`src/rtl/mem_bus_arbiter_pkg.sv`:
```
// Shared types for the I/D memory-port arbiter: FSM states, owner tags and
// the latched downstream request.
package mem_bus_arbiter_pkg;

    localparam int MAX_ADDR_W = 64;
    localparam int MAX_DATA_W = 64;
    localparam int MAX_STRB_W = MAX_DATA_W / 8;

    // Size code forced onto every instruction fetch.
    localparam logic [2:0] SIZE_WORD = 3'd2;

    typedef enum logic [1:0] {
        ST_IDLE = 2'd0,
        ST_BUSY = 2'd1,
        ST_RESP = 2'd2
    } state_e;

    typedef enum logic {
        OWN_I = 1'b0,
        OWN_D = 1'b1
    } owner_e;

    typedef struct packed {
        logic [MAX_ADDR_W-1:0] addr;
        logic                  write;
        logic [2:0]            size;
        logic [MAX_STRB_W-1:0] strobe;
        logic [MAX_DATA_W-1:0] wdata;
    } req_t;

    function automatic owner_e other_side(input owner_e o);
        return (o == OWN_I) ? OWN_D : OWN_I;
    endfunction

endpackage

```
`src/rtl/mem_bus_arbiter_if.sv`:
```
// Bundle of the fetch, data and downstream memory handshakes around the arbiter.
// slave = arbiter view, master = core/memory environment view.
interface mem_bus_arbiter_if #(
    parameter int ADDR_W = 64,
    parameter int DATA_W = 64
) ();

    logic                  i_valid;
    logic [ADDR_W-1:0]     i_addr;
    logic                  i_ok;
    logic [31:0]           i_data;

    logic                  d_valid;
    logic [ADDR_W-1:0]     d_addr;
    logic                  d_write;
    logic [2:0]            d_size;
    logic [DATA_W/8-1:0]   d_strobe;
    logic [DATA_W-1:0]     d_wdata;
    logic                  d_ok;
    logic [DATA_W-1:0]     d_rdata;

    logic                  m_valid;
    logic [ADDR_W-1:0]     m_addr;
    logic                  m_write;
    logic [2:0]            m_size;
    logic [DATA_W/8-1:0]   m_strobe;
    logic [DATA_W-1:0]     m_wdata;
    logic                  m_ok;
    logic [DATA_W-1:0]     m_rdata;

    modport slave (
        input  i_valid, i_addr,
        output i_ok, i_data,
        input  d_valid, d_addr, d_write, d_size, d_strobe, d_wdata,
        output d_ok, d_rdata,
        output m_valid, m_addr, m_write, m_size, m_strobe, m_wdata,
        input  m_ok, m_rdata
    );

    modport master (
        output i_valid, i_addr,
        input  i_ok, i_data,
        output d_valid, d_addr, d_write, d_size, d_strobe, d_wdata,
        input  d_ok, d_rdata,
        input  m_valid, m_addr, m_write, m_size, m_strobe, m_wdata,
        output m_ok, m_rdata
    );

endinterface

```
`src/rtl/mem_bus_arbiter_rr_arbiter2.sv`:
```
// Two-way round-robin grant: a lone requester wins, on contention the side
// named by prio wins and prio flips to the loser when update is pulsed.
module rr_arbiter2
    import mem_bus_arbiter_pkg::*;
(
    input  logic       clk,
    input  logic       reset,
    input  logic [1:0] req,     // [0] = I, [1] = D
    input  logic       update,
    output logic [1:0] gnt
);

    owner_e prio_r;

    // Combinational one-hot grant selection.
    always_comb begin
        gnt = 2'b00;
        case (req)
            2'b01:   gnt = 2'b01;
            2'b10:   gnt = 2'b10;
            2'b11:   gnt = (prio_r == OWN_D) ? 2'b10 : 2'b01;
            default: gnt = 2'b00;
        endcase
    end

    // Priority register; D is favoured out of reset.
    always_ff @(posedge clk or negedge reset) begin
        if (!reset) begin
            prio_r <= OWN_D;
        end else if (update) begin
            prio_r <= other_side(gnt[1] ? OWN_D : OWN_I);
        end else begin
            prio_r <= prio_r;
        end
    end

endmodule

```
`src/rtl/mem_bus_arbiter.sv`:
```
// Shares one downstream memory port between instruction fetch (I) and data (D)
// requesters; one transaction in flight, round-robin on contention, optional watchdog.
module mem_bus_arbiter
    import mem_bus_arbiter_pkg::*;
#(
    parameter int ADDR_W  = 64,
    parameter int DATA_W  = 64,
    parameter int TIMEOUT = 0
) (
    input  logic               clk,
    input  logic               reset,
    mem_bus_arbiter_if.slave   bus,
    output logic               timeout_err
);

    localparam int STRB_W = DATA_W / 8;
    localparam int CNT_W  = (TIMEOUT < 2) ? 1 : $clog2(TIMEOUT + 1);
    localparam bit WD_EN  = (TIMEOUT != 0);
    localparam logic [CNT_W-1:0] TO_LAST = CNT_W'((TIMEOUT > 0) ? (TIMEOUT - 1) : 0);

    state_e             state_r;
    state_e             state_s;
    owner_e             owner_r;
    req_t               req_r;
    req_t               req_s;
    logic [1:0]         req_vec_s;
    logic [1:0]         gnt_s;
    logic               grant_s;
    logic               capture_s;
    logic               timeout_hit_s;
    logic [DATA_W-1:0]  cap_data_s;
    logic               m_valid_r;
    logic               resp_i_r;
    logic               resp_d_r;
    logic [31:0]        i_data_r;
    logic [DATA_W-1:0]  d_rdata_r;
    logic [CNT_W-1:0]   cnt_r;
    logic               timeout_err_r;

    assign req_vec_s = {bus.d_valid, bus.i_valid};

    rr_arbiter2 u_rr (
        .clk    (clk),
        .reset  (reset),
        .req    (req_vec_s),
        .update (grant_s),
        .gnt    (gnt_s)
    );

    // FSM state register.
    always_ff @(posedge clk or negedge reset) begin
        if (!reset) begin
            state_r <= ST_IDLE;
        end else begin
            state_r <= state_s;
        end
    end

    // Next-state logic, request latch selection and capture strobes.
    always_comb begin
        state_s       = state_r;
        req_s         = req_r;
        grant_s       = 1'b0;
        capture_s     = 1'b0;
        timeout_hit_s = 1'b0;
        case (state_r)
            ST_IDLE: begin
                if (gnt_s != 2'b00) begin
                    grant_s = 1'b1;
                    state_s = ST_BUSY;
                    req_s   = '0;
                    if (gnt_s[1]) begin
                        req_s.addr[ADDR_W-1:0]   = bus.d_addr;
                        req_s.write              = bus.d_write;
                        req_s.size               = bus.d_size;
                        req_s.strobe[STRB_W-1:0] = bus.d_strobe;
                        req_s.wdata[DATA_W-1:0]  = bus.d_wdata;
                    end else begin
                        // Fetches are always word reads with no strobes.
                        req_s.addr[ADDR_W-1:0]   = bus.i_addr;
                        req_s.write              = 1'b0;
                        req_s.size               = SIZE_WORD;
                    end
                end else begin
                    state_s = ST_IDLE;
                end
            end
            ST_BUSY: begin
                if (bus.m_ok) begin
                    capture_s = 1'b1;
                    state_s   = ST_RESP;
                end else if (WD_EN && (cnt_r == TO_LAST)) begin
                    capture_s     = 1'b1;
                    timeout_hit_s = 1'b1;
                    state_s       = ST_RESP;
                end else begin
                    state_s = ST_BUSY;
                end
            end
            ST_RESP: begin
                state_s = ST_IDLE;
            end
            default: begin
                state_s = ST_IDLE;
            end
        endcase
        if (timeout_hit_s) begin
            cap_data_s = '0;
        end else begin
            cap_data_s = bus.m_rdata;
        end
    end

    // Datapath: request latch, owner, response capture, watchdog counter.
    always_ff @(posedge clk or negedge reset) begin
        if (!reset) begin
            req_r         <= '0;
            owner_r       <= OWN_I;
            m_valid_r     <= 1'b0;
            resp_i_r      <= 1'b0;
            resp_d_r      <= 1'b0;
            i_data_r      <= 32'h0000_0000;
            d_rdata_r     <= '0;
            cnt_r         <= '0;
            timeout_err_r <= 1'b0;
        end else begin
            req_r <= req_s;
            if (grant_s) begin
                owner_r   <= gnt_s[1] ? OWN_D : OWN_I;
                m_valid_r <= 1'b1;
            end else if (capture_s) begin
                m_valid_r <= 1'b0;
            end
            resp_i_r <= capture_s && (owner_r == OWN_I);
            resp_d_r <= capture_s && (owner_r == OWN_D);
            if (capture_s && (owner_r == OWN_I)) begin
                i_data_r <= cap_data_s[31:0];
            end
            if (capture_s && (owner_r == OWN_D)) begin
                d_rdata_r <= cap_data_s;
            end
            if (state_r == ST_BUSY) begin
                cnt_r <= cnt_r + CNT_W'(1);
            end else begin
                cnt_r <= '0;
            end
            if (timeout_hit_s) begin
                timeout_err_r <= 1'b1;
            end
        end
    end

    // A requester that dropped valid before the response is treated as flushed.
    assign bus.i_ok    = resp_i_r & bus.i_valid;
    assign bus.d_ok    = resp_d_r & bus.d_valid;
    assign bus.i_data  = i_data_r;
    assign bus.d_rdata = d_rdata_r;

    assign bus.m_valid  = m_valid_r;
    assign bus.m_addr   = req_r.addr[ADDR_W-1:0];
    assign bus.m_write  = req_r.write;
    assign bus.m_size   = req_r.size;
    assign bus.m_strobe = req_r.strobe[STRB_W-1:0];
    assign bus.m_wdata  = req_r.wdata[DATA_W-1:0];

    assign timeout_err = timeout_err_r;

endmodule

```
`src/flat_wrapper.sv`:
```
// flat-port wrapper written by rule: the top's interface ports become plain ports
module mem_bus_arbiter_flat import mem_bus_arbiter_pkg::*;
#(
    parameter int ADDR_W  = 64,
    parameter int DATA_W  = 64,
    parameter int TIMEOUT = 0
)
  (clk, reset, timeout_err, bus_i_valid, bus_i_addr, bus_i_ok, bus_i_data, bus_d_valid, bus_d_addr, bus_d_write, bus_d_size, bus_d_strobe, bus_d_wdata, bus_d_ok, bus_d_rdata, bus_m_valid, bus_m_addr, bus_m_write, bus_m_size, bus_m_strobe, bus_m_wdata, bus_m_ok, bus_m_rdata);
  mem_bus_arbiter_if #(.ADDR_W(ADDR_W), .DATA_W(DATA_W)) bus_i ();
  input  logic clk;
  input  logic reset;
  output logic timeout_err;
  input wire logic [$bits(bus_i.i_valid)-1:0] bus_i_valid;
  input wire logic [$bits(bus_i.i_addr)-1:0] bus_i_addr;
  output wire logic [$bits(bus_i.i_ok)-1:0] bus_i_ok;
  output wire logic [$bits(bus_i.i_data)-1:0] bus_i_data;
  input wire logic [$bits(bus_i.d_valid)-1:0] bus_d_valid;
  input wire logic [$bits(bus_i.d_addr)-1:0] bus_d_addr;
  input wire logic [$bits(bus_i.d_write)-1:0] bus_d_write;
  input wire logic [$bits(bus_i.d_size)-1:0] bus_d_size;
  input wire logic [$bits(bus_i.d_strobe)-1:0] bus_d_strobe;
  input wire logic [$bits(bus_i.d_wdata)-1:0] bus_d_wdata;
  output wire logic [$bits(bus_i.d_ok)-1:0] bus_d_ok;
  output wire logic [$bits(bus_i.d_rdata)-1:0] bus_d_rdata;
  output wire logic [$bits(bus_i.m_valid)-1:0] bus_m_valid;
  output wire logic [$bits(bus_i.m_addr)-1:0] bus_m_addr;
  output wire logic [$bits(bus_i.m_write)-1:0] bus_m_write;
  output wire logic [$bits(bus_i.m_size)-1:0] bus_m_size;
  output wire logic [$bits(bus_i.m_strobe)-1:0] bus_m_strobe;
  output wire logic [$bits(bus_i.m_wdata)-1:0] bus_m_wdata;
  input wire logic [$bits(bus_i.m_ok)-1:0] bus_m_ok;
  input wire logic [$bits(bus_i.m_rdata)-1:0] bus_m_rdata;
  assign bus_i.i_valid = bus_i_valid;
  assign bus_i.i_addr = bus_i_addr;
  assign bus_i_ok = bus_i.i_ok;
  assign bus_i_data = bus_i.i_data;
  assign bus_i.d_valid = bus_d_valid;
  assign bus_i.d_addr = bus_d_addr;
  assign bus_i.d_write = bus_d_write;
  assign bus_i.d_size = bus_d_size;
  assign bus_i.d_strobe = bus_d_strobe;
  assign bus_i.d_wdata = bus_d_wdata;
  assign bus_d_ok = bus_i.d_ok;
  assign bus_d_rdata = bus_i.d_rdata;
  assign bus_m_valid = bus_i.m_valid;
  assign bus_m_addr = bus_i.m_addr;
  assign bus_m_write = bus_i.m_write;
  assign bus_m_size = bus_i.m_size;
  assign bus_m_strobe = bus_i.m_strobe;
  assign bus_m_wdata = bus_i.m_wdata;
  assign bus_i.m_ok = bus_m_ok;
  assign bus_i.m_rdata = bus_m_rdata;
  mem_bus_arbiter #(.ADDR_W(ADDR_W), .DATA_W(DATA_W), .TIMEOUT(TIMEOUT)) u_core (.clk(clk), .reset(reset), .bus(bus_i), .timeout_err(timeout_err));
endmodule
```
`config.mk`:
```
export PLATFORM = ihp-sg13g2
export DESIGN_NAME = mem_bus_arbiter_flat
export DESIGN_NICKNAME = d
export VERILOG_FILES = /design/src/rtl/mem_bus_arbiter_pkg.sv /design/src/rtl/mem_bus_arbiter_if.sv /design/src/rtl/mem_bus_arbiter_rr_arbiter2.sv /design/src/rtl/mem_bus_arbiter.sv /design/src/flat_wrapper.sv
export SDC_FILE = /design/constraint.sdc
export NUM_CORES = 1
export LEC_CHECK = 0
export BUFFER_PORTS_ARGS = -buffer_cell sg13g2_buf_2
export CORE_MARGIN = 25
export CORE_UTILIZATION = 30
export CTS_BUF_LIST = sg13g2_buf_4
export DETAILED_ROUTE_END_ITERATION = 12
export PLACE_DENSITY_LB_ADDON = 0.05
export SKIP_CTS_REPAIR_TIMING = 1
export SYNTH_ARGS = -nofsm -noshare
export SYNTH_HDL_FRONTEND = slang
export SYNTH_HIERARCHICAL = 1
export SYNTH_SLANG_ARGS = --single-unit
export TNS_END_PERCENT = 30
```
`constraint.sdc`:
```
create_clock -name clk -period 3.3 [get_ports clk]
set_input_delay 0.33 -clock clk [delete_from_list [all_inputs] [get_ports clk]]
set_output_delay 0.33 -clock clk [all_outputs]
set_load 0.02 [all_outputs]
```
== Yosys cells after proc, flatten, opt, wreduce, memory -nomap -nowiden ==
Index checks and enable logic that the tools add are counted.
W data, S select, Z words.

* Equal/unequal tests: 4
* Multiplexer cells: 15
* Bitwise logic cells: 3
* Reduce and logical (&&, ||, !) cells: 6

{| class="wikitable"
|+ Operator list
! kind !! count
|-
| $mux W72 || 1
|-
| $mux W68 || 1
|-
| $mux W1 || 9
|-
| $pmux W2 S3 || 1
|-
| $eq A2 B1 Y1 const B || 2
|-
| $eq A2 B2 Y1 const B || 2
|-
| $mux W2 || 2
|-
| $pmux W2 S2 || 1
|-
| $reduce_bool A2 Y1 || 2
|-
| $and A1 B1 Y1 || 2
|-
| $logic_and A1 B1 Y1 || 2
|-
| $logic_not A2 Y1 || 1
|-
| $reduce_and A2 Y1 || 1
|-
| $not A1 Y1 || 1
|}

* Register bits after elaboration: 243
* Input bits: 273
* Output and inout bits: 240
* Logic and storage cells: 41

== Depth between registers and ports, before layout ==
* Depth in word-level cells: 6
* Gate-level depth with buffers: 10
* Mapped depth without buffers: 7

== Cells and area by module ==
The synthesis kept the hierarchy.

{| class="wikitable"
|+ By module, submodules not included
! module !! instances !! cells each !! area each (um^2) !! sequential area each (um^2)
|-
| mem_bus_arbiter || 1 || 764 || 18557.6 || 11855.3
|-
| rr_arbiter2 || 1 || 8 || 110.7 || 49.0
|}

== Least setup slack after synthesis ==
No wires, ideal clock.

* Path type: input port to flip-flop
* Start point: input port bus_i_valid
* End point: register u_core.u_rr.prio_r
* Setup time: 127 ps
* Arrival time: 1096 ps
* Data required time: 3173 ps
* Slack: 2077 ps
* Stages: 10
* Buffers on the path: 3
* Cells stage by stage: and2_1 > nor2b_1 > buf_2 > nor2_1 > nand2b_2 > inv_4 > buf_8 > buf_2 > nand2_1 > o21ai_1

* Word-level cells in the longest chain between the ends: 5
* Elaborated cells between the ends (all ways): 9
* Those cells by class: eq/ne (3); mux (5); reduce/logical (1)

{| class="wikitable"
|+ RTL lines
! item !! RTL line !! text
|-
| start: declaration || flat_wrapper.sv:13 || <nowiki>input wire logic [$bits(bus_i.i_valid)-1:0] bus_i_valid;</nowiki>
|-
| $eq A2 B2 Y1 / $eq A2 B1 Y1 (equally long branches) || mem_bus_arbiter_rr_arbiter2.sv:18 || <nowiki>case (req)</nowiki>
|-
| $pmux W2 S3 (*) || mem_bus_arbiter_rr_arbiter2.sv:18 ||
|-
| via u_core.gnt_s[1] || mem_bus_arbiter.sv:27 || <nowiki>logic [1:0] gnt_s;</nowiki>
|-
| $reduce_bool A2 Y1 (*) || mem_bus_arbiter.sv:68 || <nowiki>if (gnt_s != 2'b00) begin</nowiki>
|-
| $mux W1 (*) || mem_bus_arbiter.sv:68 ||
|-
| $mux W1 (*) || mem_bus_arbiter.sv:66 || <nowiki>case (state_r)</nowiki>
|-
| via u_core.grant_s || mem_bus_arbiter.sv:28 || <nowiki>logic grant_s;</nowiki>
|-
| end signal: assignment || mem_bus_arbiter_rr_arbiter2.sv:31 || <nowiki>prio_r <= other_side(gnt[1] ? OWN_D : OWN_I);</nowiki>
|-
| end signal: assignment || mem_bus_arbiter_rr_arbiter2.sv:33 || <nowiki>prio_r <= prio_r;</nowiki>
|-
| end: declaration || mem_bus_arbiter_rr_arbiter2.sv:13 || <nowiki>owner_e prio_r;</nowiki>
|}

The timed path passes the listed nets; every way through them passes the cells marked *.
A chain may end at the register's enable or synchronous reset.

== Worst setup path after layout ==
* Start point: register u_core.u_rr.prio_r
* End point: register u_core.req_r, in the netlist u_core/bus.m_addr[39]

* Word-level cells in the longest chain between the ends: 4
* Elaborated cells between the ends (all ways): 5
* Those cells by class: mux (3); reduce/logical (2)

{| class="wikitable"
|+ RTL lines
! item !! RTL line !! text
|-
| $mux W2 (*) || mem_bus_arbiter_rr_arbiter2.sv:21 || <nowiki>2'b11: gnt = (prio_r == OWN_D) ? 2'b10 : 2'b01;</nowiki>
|-
| $pmux W2 S3 (*) || mem_bus_arbiter_rr_arbiter2.sv:18 ||
|-
| via u_core.gnt_s[1] || mem_bus_arbiter.sv:27 ||
|-
| $reduce_bool A2 Y1 || mem_bus_arbiter.sv:68 ||
|-
| $reduce_and A2 Y1 (no line) || n/a ||
|-
| end signal: assignment || mem_bus_arbiter.sv:127 || <nowiki>req_r <= req_s;</nowiki>
|-
| end: declaration || mem_bus_arbiter.sv:24 || <nowiki>req_t req_r;</nowiki>
|}

Marked as above.

==> out/results.ini <==
[status]
status = finished clean

[yosys]
syn_avg_cell_area_um2 = 24.2
yosysMostFrequentCell = dfrbpq_1
ys_seq_area_share_pct = 63.8
synth_nets = 1045
syn_area_um2 = 18700
synth_flop_cell = dfrbpq_1
synth_top_cell_by_area = dfrbpq_1
ys_ff_latch = 243
synth_area_leaders = dfrbpq_1, mux2_1, o21ai_1, nand3_1, inv_1
yosys.area.top_type_share_pct = 63.8
synthCells = 772
ys_top_cells_by_count = dfrbpq_1, mux2_1, inv_1
synth_cell_type_count = 23
synth_warnings = 5

[worst_hold_path]
whs_endpoint = u_core/bus.m_wdata[54]$_DFFE_PN0P_
hold_depth = 3
hold_path_class = in2reg
hold_start = bus_d_wdata[54]

[die]
io_pins = 513
initial_core_util_pct = 30.6
die_x_um = 299
core_area_um2 = 61100
die_h_um = 299
taps = 0
dieArea_um2 = 89700
fp-row-count = 65

[timing]
fin_crit_ns = 1.78
layout_worst_path_cycle_share_pct = 53.8
hold_viol = 0
max_slew_margin_pct = 83.3
final.setup_skew_ns = 0.0125
fin_tns_setup_ns = 0
fanout_violations = 0
worst_pin_slew_ns = 0.418
finalMaxSlewViolations = 0
setup_violations = 0
fin_ws_ns = 1.52
rsz0062_at_grt = false
max_freq_mhz = 563

[cells_and_area]
syn2layout_area_growth_pct = 31.2
layoutNonFillerInstCount = 1434
fin_nets = 1677
finalInstanceArea_um2 = 24500
num_antenna_cells = 0
drive_gt1_share_pct = 40.7

[clock_tree]
cts_sinks = 243
clkLatencyLatePin_ns = 0.39
htree_num_levels = 3
clk_pin_slew_worst_paths_ns = 0.05
cts-buffers-inserted = 56
cts_tree = built
clk_path_buf_depth = 3
cts-root-buf = buf_4

[route]
wl_per_cell_um = 40.0
vias_per_cell = 5.52
totalWireLength_um = 57400
first_pass_iters = 4
route.detailed.drc = 0
drtAntennaViolNets = 0
vias = 7914
first_iter_violations = 353

[pwr]
power_density_nw_per_um2 = 479
p_total_mw = 11.7
leakage_nw = 2430
ir_worst_vdd_mv = 4.24

[critical_path]
cp-start-kind = register
worst_r2r_path_depth = 8
crit_type = reg2reg
arrival_ns = 2.04
r2r_start = u_core/u_rr/prio_r$_DFFE_PN1P_
crit_required_ns = 3.56
rr_endpoint = u_core/bus.m_addr[39]$_DFFE_PN0P_
ff2ff_setup_slack_ns = 1.52
crit_fanout = 8
worst_setup_path_end_kind = register

[global_route]
grt_usage_pct = 8.11
antenna_found_initial = 0
grt_start_max_net_pins = 9
overflow = 0
grt_pass1_wl_um = 78600
grt_pass1_vias = 9142

[flow_run]
drv_cap = 0

[placed_design]
dpl_worst_slack_ns = 1.25
place_area_um2 = 23500
dp.final_hpwl_um = 48200
gp_congestion = 0.636
portBuffers = 511
dpl.cell_count = 1346

==> worst max-delay path by stage <==
stage | start | endpoint | slack, ns | depth (start not counted)
final | u_core/u_rr/prio_r$_DFFE_PN1P_ | u_core/bus.m_addr[39]$_DFFE_PN0P_ | 1.52 | 8
after global routing | u_core/u_rr/prio_r$_DFFE_PN1P_ | u_core/bus.m_addr[27]$_DFFE_PN0P_ | 1.35 | 8
after CTS | u_core/u_rr/prio_r$_DFFE_PN1P_ | u_core/bus.m_addr[39]$_DFFE_PN0P_ | 1.49 | 8
after detailed placement | bus_i_valid | u_core/bus.m_addr[39]$_DFFE_PN0P_ | 1.25 | 9
after global placement | bus_i_valid | u_core/bus.m_addr[44]$_DFFE_PN0P_ | 1.33 | 9
after floorplan | bus_i_valid | u_core/u_rr/prio_r$_DFFE_PN1P_ | 2.08 | 10
==> cells by family (layout without fill, tap and decap cells) <==
logic type | Yosys count | in the layout | share of synthesized area [%]
flip-flops | 243 | 243 | 63.8
buffers and inverters | 132 | 794 | 6.02
multiplexers | 224 | 224 | 21.8
AND/OR/NAND/NOR | 92 | 92 | 4.49
AO/OA/AOI/OAI | 80 | 80 | 3.92
other | 1 | 1 | 0.0389
==> cells in the final DEF (no fill, tap or decap), drive strengths merged <==
cell type  instances
o21ai             77
dfrbpq           243
tielo              1
nand2b             4
inv              111
nor2b              1
a21o               1
a21oi              1
mux2             224
a22oi              1
nor2               4
nand3b             1
and2               5
nand2              1
buf              683
nand3             75
or2                1
==> registers in the layout (all words and copies together), names as in the netlist, 2 cells and up <==
register,cells
u_core/bus.m_wdata,64
u_core/bus.i_data,32
u_core/state_r,2
u_core/bus.m_addr,64
u_core/bus.m_size,3
u_core/bus.m_strobe,8
u_core/bus.d_rdata,64
==> worst max-delay path, cell delays in order (launching register included) <==
cell	delay, ns
dfrbpq_1	0.19
and2_1	0.08
nor2b_1	0.13
buf_1	0.20
buf_1	0.21
buf_1	0.24
buf_1	0.28
mux2_1	0.22
mux2_1	0.12
==> layout make-up <==
| cell class | count | area [µm²] |
|---|---|---|
| clock inverter | 31 | 198 |
| multi-input combinational | 396 | 5630 |
| clock buffer | 57 | 827 |
| inverter | 80 | 441 |
| timing repair buffer | 626 | 5470 |
| tie | 1 | 7.26 |
| fill | 3803 | 36600 |
| sequential | 243 | 11900 |
==> per-layer routing <==
layer	share of wire (%)	wire, µm	global-route usage (%)	vias to the layer above
Metal1	-	-	-	4132
Metal2	47	27200	17.5	3741
Metal3	52	29700	15.1	41
Metal4	0.67	383	0	0
Metal5	0	0	0	-
==> report_power, final <==
part           total, mW  switching [mW]  internal [mW]
Clock               1.44           0.765          0.672
Sequential          6.35           0.452           5.90
Combinational       3.95            2.18           1.77
Total               11.7            3.39           8.34
==> stage by stage <==
stage / util (%) / hold WS (ns)
final: 40.1 / 0.104
after global routing: 40.1 / 0.0404
after CTS: 40.1 / 0.0637
after detailed placement: 38.4 / 0.288
after global placement: 38.4 / 0.288
after floorplan: - / 0.274
Power figures use the tool's default switching activity.
